[src/rtl/uart_pkg.sv]
// uart_pkg: shared types and constants for the UART transmit controller.
package uart_pkg;
    localparam int DIV_W = 16;
    localparam logic [DIV_W-1:0] DEFAULT_DIV = 16'd434;
    typedef enum logic [2:0] {IDLE, SYNC, START, DATA, PARITY, STOP} state_e;
    function automatic logic parity_of(input logic [7:0] data, input logic odd);
        return (^data) ^ odd;
    endfunction
    // A zero divisor would make the generator wrap at 65536, so it is treated as 1.
    function automatic logic [DIV_W-1:0] clamp_div(input logic [DIV_W-1:0] div);
        return (div == '0) ? {{(DIV_W-1){1'b0}}, 1'b1} : div;
    endfunction
endpackage

[src/rtl/uart_tx_ctrl.sv]
// uart_tx_ctrl: UART transmit sequencer and owner of the baud generator divisor.
// Defining UART_TX_PARITY_EN adds the parity_odd input and a parity bit after the data.
module uart_tx_ctrl #(
    parameter int DATA_BITS = 8,
    parameter int STOP_BITS = 1,
    parameter logic [uart_pkg::DIV_W-1:0] DEFAULT_DIV = uart_pkg::DEFAULT_DIV
) (
    input  logic                       clk,
    input  logic                       rst,
    input  logic [uart_pkg::DIV_W-1:0] cfg_divisor,
    input  logic                       cfg_load,
    output logic [uart_pkg::DIV_W-1:0] baud_rate,
    input  logic                       next_bit,
    input  logic [DATA_BITS-1:0]       tx_data,
    input  logic                       tx_valid,
`ifdef UART_TX_PARITY_EN
    input  logic                       parity_odd,
`endif
    output logic                       tx_ready,
    output logic                       txd,
    output logic                       busy
);
    import uart_pkg::*;

    state_e               state_q, state_d;
    logic [DATA_BITS-1:0] shift_q, shift_d;
    logic [2:0]           cnt_q, cnt_d;
    logic                 txd_q, txd_d;
    logic [DIV_W-1:0]     div_q, div_d, pend_div_q, pend_div_d;
    logic                 pend_q, pend_d;
    logic                 accept, last_data, last_stop, end_bit;

    assign accept    = tx_valid & (state_q == IDLE);
    assign last_data = cnt_q == 3'(DATA_BITS - 1);
    assign last_stop = cnt_q == 3'(STOP_BITS - 1);

`ifdef UART_TX_PARITY_EN
    localparam state_e AFTER_DATA = PARITY;
    logic par_q;
    always_ff @(posedge clk or posedge rst) begin
        if (rst) par_q <= 1'b0;
        else if (accept) par_q <= parity_of(8'(tx_data), parity_odd);
    end
    assign end_bit = par_q;
`else
    localparam state_e AFTER_DATA = STOP;
    assign end_bit = 1'b1;
`endif

    always_ff @(posedge clk or posedge rst) begin
        if (rst) begin
            state_q    <= IDLE;
            shift_q    <= '0;
            cnt_q      <= '0;
            txd_q      <= 1'b1;
            div_q      <= DEFAULT_DIV;
            pend_q     <= 1'b0;
            pend_div_q <= '0;
        end else begin
            state_q    <= state_d;
            shift_q    <= shift_d;
            cnt_q      <= cnt_d;
            txd_q      <= txd_d;
            div_q      <= div_d;
            pend_q     <= pend_d;
            pend_div_q <= pend_div_d;
        end
    end

    always_comb begin
        state_d = state_q;
        case (state_q)
            IDLE:    state_d = accept ? SYNC : IDLE;
            SYNC:    state_d = next_bit ? START : SYNC;
            START:   state_d = next_bit ? DATA : START;
            DATA:    state_d = (next_bit && last_data) ? AFTER_DATA : DATA;
            PARITY:  state_d = next_bit ? STOP : PARITY;
            STOP:    state_d = (next_bit && last_stop) ? IDLE : STOP;
            default: state_d = IDLE;
        endcase
    end

    always_comb begin
        txd_d      = txd_q;
        shift_d    = shift_q;
        cnt_d      = cnt_q;
        div_d      = div_q;
        pend_d     = pend_q;
        pend_div_d = pend_div_q;
        if (state_q == IDLE) begin
            txd_d = 1'b1;
            if (accept) shift_d = tx_data;
            if (cfg_load) div_d = clamp_div(cfg_divisor);
        end else begin
            if (next_bit) begin
                case (state_q)
                    SYNC:   txd_d = 1'b0;
                    START: begin
                        txd_d = shift_q[0];
                        cnt_d = '0;
                    end
                    DATA: begin
                        shift_d = shift_q >> 1;
                        txd_d   = last_data ? end_bit : shift_q[1];
                        cnt_d   = last_data ? 3'd0 : cnt_q + 3'd1;
                    end
                    PARITY: txd_d = 1'b1;
                    default: begin
                        txd_d = 1'b1;
                        cnt_d = cnt_q + 3'd1;
                    end
                endcase
            end
            if (cfg_load) begin
                pend_d     = 1'b1;
                pend_div_d = cfg_divisor;
            end
            // A load in the final stop cycle still wins over the older pending value.
            if (state_d == IDLE) begin
                pend_d = 1'b0;
                if (cfg_load | pend_q) div_d = clamp_div(cfg_load ? cfg_divisor : pend_div_q);
            end
        end
    end

    assign tx_ready  = state_q == IDLE;
    assign busy      = state_q != IDLE;
    assign txd       = txd_q;
    assign baud_rate = div_q;
endmodule

[config.mk]
export PLATFORM = asap7
export DESIGN_NAME = uart_tx_ctrl
export DESIGN_NICKNAME = d
export VERILOG_FILES = /design/src/rtl/uart_pkg.sv /design/src/rtl/uart_tx_ctrl.sv
export SDC_FILE = /design/constraint.sdc
export NUM_CORES = 1
export LEC_CHECK = 0
export BUFFER_PORTS_ARGS = -buffer_cell BUFx2_ASAP7_75t_R
export CORE_MARGIN = 3
export CORE_UTILIZATION = 40
export CORNER = TC
export DETAILED_ROUTE_END_ITERATION = 12
export GPL_ROUTABILITY_DRIVEN = 0
export GPL_TIMING_DRIVEN = 0
export SLEW_MARGIN = 20
export SYNTH_ARGS = -nofsm -noshare
export SYNTH_HDL_FRONTEND = slang
export SYNTH_SLANG_ARGS = --single-unit
[constraint.sdc]
# times in ps, capacitances in fF
create_clock -name clk -period 300 [get_ports clk]
set_clock_uncertainty 10 [all_clocks]
set_input_delay 60 -clock clk [delete_from_list [all_inputs] [get_ports clk]]
set_output_delay 60 -clock clk [all_outputs]
set_load 2 [all_outputs]
==> out/qor.yml, run 1 <==
m4_length_um: 92
hold_path.class: "primary input to flip-flop"
nets: 405
area_growth_pct: 23.7
drt-m2-wl_um: 349
diodes: 0
numClockSinks: 48
r2r_cells: 8
yosys_register_bits: 48
clk_pin_slew_worst_paths_ps: 48
syn_inst: 269
vias: 2732
cts_buffers: 5
power_frac_seq_pct: 42.0
initial_core_util_pct: 41.8
outcome: "finished, final reports clean"
synth_area_per_cell_um2: 0.144
yosysWarningCount: 1
pwr-share-clk_pct: 11.4
core_um2: 92.4
setup_ws_ps: 12.1
start_kind: "flip-flop"
ant_nets: 0
dr_wl_m3_um: 371
grt_pass1_vias: 2515
relSlewSlack_pct: 74.0
fin_crit_ps: 288
h-tree-depth: 2
ir_worst_vdd_mv: 4.15
hpwlAfterDp_um: 679
rows: 35
fin_util_pct: 51.7
wl_per_cell_um: 1.94
hold_violations: 0
combinationalPowerShare_pct: 46.5
final_common_cell: "BUFx2"
crit_arrival_ps: 218
power.density_nw_per_um2: 16500
p_sw_share_pct: 38.3
firstDrtPassIters: 4
critical_path.max_fanout: 2
p_sw_uw: 301
synth_area_leaders: "DFFASRHQNx1, AO21x1, NAND2x1"
grt_max_degree: 22
path_class: "flip-flop to primary output"
vias_per_cell: 6.11
tritoncts: "built"
final_cell_count_no_fill: 447
die_x_um: 15.8
cp.required_ps: 230
overflow: 0
grt_pass1_wl_mm: 1.34
mostFrequentLayoutCells: "BUFx2, DFFASRHQNx1, TIEHIx1"
p_int_uw: 486
holdWs_ps: 4.87
yosys.area.top_type: "DFFASRHQNx1"
place_inst: 434
drt_iter0_markers: 47
setup_viol_count_final: 0
period_share_pct: 96.0
drc_errors: 0
clock_latency_ps: 59
ios: 48
synth_seq_area_share_pct: 47.1
final_max_slew_viol_count: 0
cts_root_buf: "BUFx2"
io_buffers: 46
p_leak_uw: 0.0329
endpoint_kind: "primary output"
syn_area_um2: 38.6
yosysUniqueCellTypes: 32
maxCapViolations: 0
fp.dieH_um: 15.8
yosys.area.top_type_share_pct: 47.1
wl_um: 869
dp_slack_ps: 20.1
tightest_slew_ps: 83.2
rsz0062_at_grt: "no"
cts_buffer_depth: 2
max_freq_mhz: 3470
drive_above_1_share_pct: 31.8
whs_path_depth: 2
die_area_um2: 250
track_usage_pct: 4.19
[layer usage]
layer  share of wire (%)  up-vias  global-route usage (%)
M6                     0        0                       0
M1                     -     1072                       -
M2                    40     1486                    9.74
M5                   6.4        0                    2.15
M3                    43      140                    6.86
M4                    11       34                    1.97
M7                     0        -                       0
[through the flow]
step / setup TNS [ps] / power [µW] / cell area [µm²]
detailed placement: 0 / 700 / 46.5
floorplan: 0 / 617 / 40.7
global placement: -211 / 696 / 46.1
CTS: 0 / 796 / 47.7
finish: 0 / 788 / 47.8
global route: 0 / 824 / 47.8
[logic make-up after synthesis]
kind of cell | share of synthesized area [%]
flops | 47.1
simple gates | 22.0
compound gates | 23.0
other cells | 0.113
buf+inv | 7.82
[worst max-delay path: stages, from the launching register on]
cell	delay, ps
DFFASRHQNx1	69
BUFx6f	22
AND3x4	29
BUFx12f	19
BUFx2	20
[power by group through the flow]
stage | Combinational [µW] | Sequential (µW) | Clock [µW]
floorplan | 284 | 333 | 0
global placement | 357 | 339 | 0
detailed placement | 361 | 339 | 0
CTS | 372 | 332 | 92.8
global route | 390 | 337 | 97.8
finish | 367 | 331 | 89.9
[sequential cells by signal (all words and copies together), names as in the netlist]
register	cells
shift_q	8
state_q	3
baud_rate	16
pend_q	1
txd	1
pend_div_q	16
cnt_q	3
[path summary, 6_finish.rpt]
check,start,end,slack (ps)
worst max-delay path,state_q[0]$_DFF_PP0_,tx_ready,12
worst min-delay path,cfg_divisor[12],pend_div_q[12]$_DFFE_PP0N_,5
worst max register to register,state_q[0]$_DFF_PP0_,baud_rate[4]$_DFFE_PP1P_,18
worst min register to register,shift_q[5]$_DFFE_PP0P_,shift_q[5]$_DFFE_PP0P_,45
max in group asynchronous,rst,baud_rate[5]$_DFFE_PP1P_,182
min in group asynchronous,rst,shift_q[3]$_DFFE_PP0P_,13
[repair_timing]
action	CTS	global route
resized for setup	4	0
hold buffers	1	1
endpoints found under the setup margin	2	0
setup buffers	4	0
hold endpoints to repair	12	1
[Yosys cell counts]
library cell  instances
AO32x1                1
AND2x2                1
AND4x1                4
AO21x1               35
INVx4                 1
INVx2                 1
INVx3                 2
OR3x1                 6
NOR2x1               30
OAI21x1               7
BUFx2                 3
OR4x1                 6
BUFx4f                6
AND5x1                1
OR2x2                 3
AOI21x1              10
OA33x2                1
AO222x2               1
OA211x2               9
BUFx3                 2
OA22x2                2
NAND2x2               1
INVx1                24
TIEHIx1               1
AND3x4                1
BUFx6f                4
NAND2x1              31
AND3x1                4
NAND3x1               2
OR5x1                 1
OA21x2               20
DFFASRHQNx1          48
[cell type report]
class | instances | area, µm²
clock buffer | 5 | 0.365
multi-input combinational | 177 | 17.4
buffer | 14 | 1.76
clock inverter | 3 | 0.277
tie | 48 | 2.10
tap | 70 | 2.04
timing repair buffer | 54 | 4.32
fill | 548 | 44.6
sequential | 48 | 18.2
inverter | 28 | 1.36
Power figures use the tool's default switching activity.
==> run 2: changes to the inputs <==
SETUP_SLACK_MARGIN = 30.0   (was unset)
==> run 2 against run 1 <==
Total power grew 8.2%. Critical path depth rose by 1. Final cell count is 3.6% higher. First-iteration DRC count up 21%. Non-clock buffer count increased by 16. Combinational power is 16% higher. Die area did not move. Routed wire length is 3.8% higher. Worst hold slack got worse by 1.0 ps. Sequential power rose by 2%. Sequential cell count unchanged.
==> out/qor.yml, run 2 (synthesis results as in run 1) <==
outcome: "finished, final reports clean"
drt_iter0_markers: 57  # +21%
crit_arrival_ps: 229  # +11 ps
power.density_nw_per_um2: 16700  # +1.5%
path_class: "flip-flop to primary output"
rows: 35  # unchanged
cts_buffer_depth: 2  # unchanged
hold_path.class: "primary input to flip-flop"
rr_startpoint: "state_q[0]$_DFF_PP0_"
p_leak_uw: 0.0388  # +18%
fin_area_um2: 50.9  # +6.7%
nets: 421  # +4.0%
wl_per_cell_um: 1.95  # +0.21%
rsz0062_at_grt: "yes"
ir_worst_vdd_mv: 4.49  # +8.1%
max_freq_mhz: 3350  # -3.6%
fp.dieH_um: 15.8  # unchanged
period_share_pct: 99.6  # +3.6 points
die_x_um: 15.8  # unchanged
io_buffers: 46  # unchanged
crit_family: "buffers and inverters"
hpwlAfterDp_um: 679  # unchanged
min_from: "cfg_divisor[12]"
postPlaceCellArea_um2: 46.5  # unchanged
critPathMaxStageDelay_ps: 69  # about the same
worst-path-buf-inv: 4  # +1
ant_nets: 0  # unchanged
h-tree-depth: 2  # unchanged
die_area_um2: 250  # unchanged
area_growth_pct: 31.9
tritoncts: "built"
n_fill_cell: 537  # -2.0%
setup.worst_path.start: "state_q[0]$_DFF_PP0_"
ios: 48  # unchanged
holdWs_ps: 3.85  # -1.02 ps
setup_viol_count_final: 0  # unchanged
vias: 2843  # +4.1%
wl_um: 902  # +3.8%
power.total_uw: 853  # +8.2%
drc_errors: 0  # unchanged
relSlewSlack_pct: 74.0  # about the same
fin_util_pct: 55.2  # +3.4 points
firstDrtPassIters: 4  # unchanged
cp_cell_sequence: "BUFx6f > AND3x4 > BUFx12f > BUFx12f > BUFx6f"
critical_path.max_fanout: 2  # unchanged
core_um2: 92.4  # unchanged
grt_max_degree: 22  # unchanged
hold_violations: 0  # unchanged
start_kind: "flip-flop"
overflow: 0  # unchanged
tightest_slew_ps: 83.1  # -0.110 ps
vias_per_cell: 6.14  # +0.47%
cp.required_ps: 230  # about the same
clk_pin_slew_worst_paths_ps: 50  # about the same
grt_pass1_vias: 2566  # +2.0%
cts_buffers: 5  # unchanged
mostFrequentLayoutCells: "BUFx2, DFFASRHQNx1, TIEHIx1"
diodes: 0  # unchanged
final_max_slew_viol_count: 0  # unchanged
clock_latency_ps: 60  # about the same
final_common_cell: "BUFx2"
track_usage_pct: 4.26  # +0.074 points
cts_root_buf: "BUFx2"
cp_slowest_cell: "DFFASRHQNx1"
endpoint_kind: "primary output"
initial_core_util_pct: 41.8  # unchanged
drive_above_1_share_pct: 38.4  # +6.6 points
numClockSinks: 48  # unchanged
grt_pass1_wl_mm: 1.36  # +1.9%
maxCapViolations: 0  # unchanged
fin_crit_ps: 299  # +10.9 ps
run 2: cell types whose count changed in the layout (fill, tap and decap cells not counted), sizes merged:
cell | previous run | this run
BUF | 73 | 89
run 2: cell type report:
class | count | area (µm²) | area share [%]
multi-input combinational | 177 | 18.3 | 35.9
sequential | 48 | 18.2 | 35.7
timing repair buffer | 69 | 6.02 | 11.8
buffer | 15 | 2.25 | 4.41
tie | 48 | 2.10 | 4.12
tap | 70 | 2.04 | 4.01
inverter | 28 | 1.40 | 2.75
clock buffer | 5 | 0.365 | 0.716
clock inverter | 3 | 0.277 | 0.544
run 2: path summary, 6_finish.rpt:
check | to | slack (ps) | cells past startpoint
worst max-delay path | tx_ready | 1 | 5
worst min-delay path | pend_div_q[12]$_DFFE_PP0N_ | 4 | 2
worst max register to register | baud_rate[4]$_DFFE_PP1P_ | 6 | 9
worst min register to register | shift_q[2]$_DFFE_PP0P_ | 45 | 1
max in group asynchronous | baud_rate[5]$_DFFE_PP1P_ | 184 | 4
min in group asynchronous | baud_rate[13]$_DFFE_PP0P_ | 14 | 3
run 2: what timing repair did:
action,in CTS,in global routing
hold endpoints to repair,12,1
resized for setup,27,19
hold buffers,1,1
endpoints found under the setup margin,26,35
pin swaps,6,5
setup buffers,11,5
cloned,2,1
run 2: where the power goes:
part,switching [µW],internal [µW],leakage [µW],total (µW)
Combinational,196,229,0.0294,425
Clock,68.3,22.8,0.000674,91.2
Sequential,61.5,275,0.00871,337
Total,326,527,0.0388,853
run 2: per-layer routing:
metal | up-vias | global-route usage (%) | routed length (µm) | part of all wire, %
M1 | 1104 | - | - | -
M6 | 0 | 0 | 0 | 0
M2 | 1561 | 9.75 | 358 | 40
M5 | 0 | 2.16 | 57 | 6.3
M4 | 37 | 1.97 | 87 | 9.6
M3 | 141 | 7.16 | 399 | 44
M7 | - | 0 | 0 | 0
run 2: per-stage QoR:
| stage | instances | worst slack (ps) | TNS (ps) |
|---|---|---|---|
| finish | 463 | 1.23 | 0 |
| global route | 463 | -6.06 | -21.5 |
| floorplan | 316 | 36.7 | 0 |
| CTS | 456 | -1.96 | -1.96 |
| detailed placement | 434 | 20.1 | 0 |
| global placement | 432 | -36.1 | -211 |
==> run 3: changes to the inputs <==
ABC_AREA = 1   (was unset)
==> run 3 against run 2 <==
The run now ends with setup timing unresolved. Worst hold slack better by 5.1 ps. Global-route usage is 0.18 points higher. Total power rose by 62%. Cell area up 17%. Setup slack got worse by 17 ps. Routed wire length up 13%.
==> out/qor.yml, run 3 <==
outcome: "finished with violations"
violations: "setup timing"
diodes: 0  # unchanged
power.density_nw_per_um2: 23200  # +39%
start_kind: "flip-flop"
tritoncts: "built"
synth.most_common_cell: "OAI21x1"
maxCapViolations: 0  # unchanged
grt_pass1_vias: 3013  # +17%
power_frac_seq_pct: 25.8  # -14 points
synthFlopType: "DFFASRHQNx1"
cts_root_buf: "BUFx4"
yosysUniqueCellTypes: 28  # -13%
rows: 39  # +11%
synth_area_per_cell_um2: 0.135  # -6.2%
rsz0062_at_grt: "yes"
n_fill_cell: 624  # +16%
p_leak_uw: 0.0433  # +12%
path_class: "flip-flop to primary output"
fp.dieH_um: 16.8  # +6.0%
p_sw_share_pct: 44.5  # +6.3 points
clock_latency_ps: 59  # about the same
yosysWarningCount: 1  # unchanged
io_buffers: 46  # unchanged
grt_max_degree: 25  # +14%
pwr-share-clk_pct: 7.7  # -3.0 points
die_area_um2: 281  # +12%
wl_mm: 1.02  # +13%
firstDrtPassIters: 4  # unchanged
final_common_cell: "BUFx2"
clk_pin_slew_worst_paths_ps: 29  # -21 ps
mostFrequentLayoutCells: "BUFx2, OAI21x1, DFFASRHQNx1, TIEHIx1, INVx1"
nets: 497  # +18%
yosys_register_bits: 48  # unchanged
p_int_uw: 767  # +46%
relSlewSlack_pct: 79.8  # +5.8 points
initial_core_util_pct: 41.0  # -0.77 points
yosys.area.top_type_share_pct: 39.2  # -7.9 points
crit_arrival_ps: 246  # +17 ps
ios: 48  # unchanged
regArea_um2: 18.2  # unchanged
grt_pass1_wl_mm: 1.62  # +18%
p_sw_uw: 615  # +89%
die_x_um: 16.8  # +6.0%
max_freq_mhz: 3170  # -5.3%
ir_worst_vdd_mv: 9.95  # +120%
synth_area_leaders: "DFFASRHQNx1, OAI21x1, NOR2x1"
tightest_slew_ps: 64.5  # -18.6 ps
hold_violations: 0  # unchanged
wl_per_cell_um: 1.86  # -4.8%
syn_area_um2: 46.4  # +20%
hold_path.class: "primary input to asynchronous set/reset pin"
h-tree-depth: 2  # unchanged
critical_path.max_fanout: 3  # +1
place_inst: 518  # +19%
drt_iter0_markers: 86  # +51%
synth_seq_area_share_pct: 39.2  # -7.9 points
cts_buffer_depth: 2  # unchanged
drc_errors: 0  # unchanged
syn_inst: 345  # +28%
period_share_pct: 105  # +5.6 points
area_growth_pct: 28.4
multi_input_area_um2: 24.2  # +32%
vias_per_cell: 5.98  # -2.6%
drive_above_1_share_pct: 32.4  # -6.0 points
endpoint_kind: "primary output"
overflow: 0  # unchanged
core_um2: 113  # +23%
synthTopCellsByCount: "OAI21x1, DFFASRHQNx1, INVx1"
cp_cell_sequence: "BUFx12 > INVx8 > NOR2x2 > BUFx6f > BUFx12f > BUFx12f > BUFx6f"
async_reset_ff_share_pct: 100  # unchanged
holdWs_ps: 8.92  # +5.07 ps
cp_slowest_cell: "DFFASRHQNx1"
yosys.area.top_type: "DFFASRHQNx1"
numClockSinks: 48  # unchanged
vias: 3273  # +15%
cts_buffers: 5  # unchanged
combinationalPowerShare_pct: 66.5  # +17 points
hpwlAfterDp_um: 804  # +18%
critPathMaxStageDelay_ps: 64  # -6 ps
final_cell_count_no_fill: 547  # +18%
fin_util_pct: 52.7  # -2.5 points
fin_crit_ps: 316  # +16.8 ps
setup_viol_count_final: 18  # +18
ant_nets: 0  # unchanged
final_max_slew_viol_count: 0  # unchanged
track_usage_pct: 4.44  # +0.18 points
cp.required_ps: 230  # about the same
setup_ws_ps: -15.5  # -16.8 ps
==> run 3: changes by cell type in the layout (fill, tap and decap cells not counted), moves of 6 or more <==
cell	before	now
OAI21x1	7	49
OA211x2	9	1
INVx1	23	42
AOI21x1	10	16
NAND2x1	18	27
NOR2x1	30	37
==> run 3: path summary, 6_finish.rpt <==
check	start	endpoint	slack, ps	cells past startpoint
max	state_q[2]$_DFF_PP0_	tx_ready	-16	7
min	rst	pend_div_q[1]$_DFFE_PP0N_	9	3
max reg2reg	state_q[2]$_DFF_PP0_	baud_rate[12]$_DFFE_PP0P_	-13	11
min reg2reg	pend_div_q[2]$_DFFE_PP0N_	pend_div_q[2]$_DFFE_PP0N_	45	1
max in group asynchronous	rst	baud_rate[7]$_DFFE_PP1P_	196	4
min in group clk	cfg_divisor[12]	baud_rate[12]$_DFFE_PP0P_	15	3
==> run 3: what timing repair did <==
item / 4_1_cts / 5_1_grt
endpoints found under the hold margin: 5 / 0
hold buffers: 1 / 0
setup buffers: 19 / 0
pin swaps: 6 / 0
endpoints found under the setup margin: 39 / 38
cloned: 1 / 0
gates resized for setup: 32 / 8
==> run 3: kinds of logic (layout without fill, tap and decap cells) <==
logic type | Yosys count | in the layout | synth area share (%)
compound gates | 123 | 123 | 28.5
buf+inv | 70 | 147 | 9.77
flops | 48 | 48 | 39.2
other cells | 1 | 48 | 0.0942
simple gates | 103 | 103 | 22.4
==> run 3: area by class of cell <==
type,instances,area share (%)
clock inverter,1,0.147
timing repair buffer,69,10.5
sequential,48,30.5
multi-input combinational,226,40.6
clock buffer,7,1.27
tap,78,3.82
inverter,51,4.21
tie,48,3.52
buffer,19,5.38
==> run 3: per-stage QoR <==
step / setup slack [ps] / total power, µW / TNS (ps) / cell area [µm²]
finish: -15.5 / 1380 / -177 / 59.6
global route: -25.3 / 1450 / -370 / 59.6
CTS: -17.8 / 1370 / -183 / 59.1
detailed placement: -46.2 / 1150 / -337 / 54.9
global placement: -47.5 / 1140 / -544 / 54.3
floorplan: 0.688 / 1020 / 0 / 48.7
==> run 3: per-layer routing <==
layer | GRT usage (%) | wire length (µm) | up-vias
M3 | 7.43 | 440 | 146
M2 | 10.5 | 408 | 1788
M1 | - | - | 1308
M6 | 0 | 0 | 0
M7 | 0 | 0 | -
M5 | 1.96 | 64 | 0
M4 | 2.03 | 101 | 31
==> run 3: power by group through the flow <==
stage          registers [µW]  clock network, µW  logic [µW]
6_report                  357                106         919
5_1_grt                   362                117         968
4_1_cts                   357                110         906
3_5_place_dp              362                  0         786
3_3_place_gp              363                  0         779
2_1_floorplan             358                  0         667
==> run 3: worst max-delay path: cells and delay by family (launching register included) <==
family	cells	cell delay (ps)
and+or+nand+nor	1	14
buffers and inverters	6	108
DFF	1	64
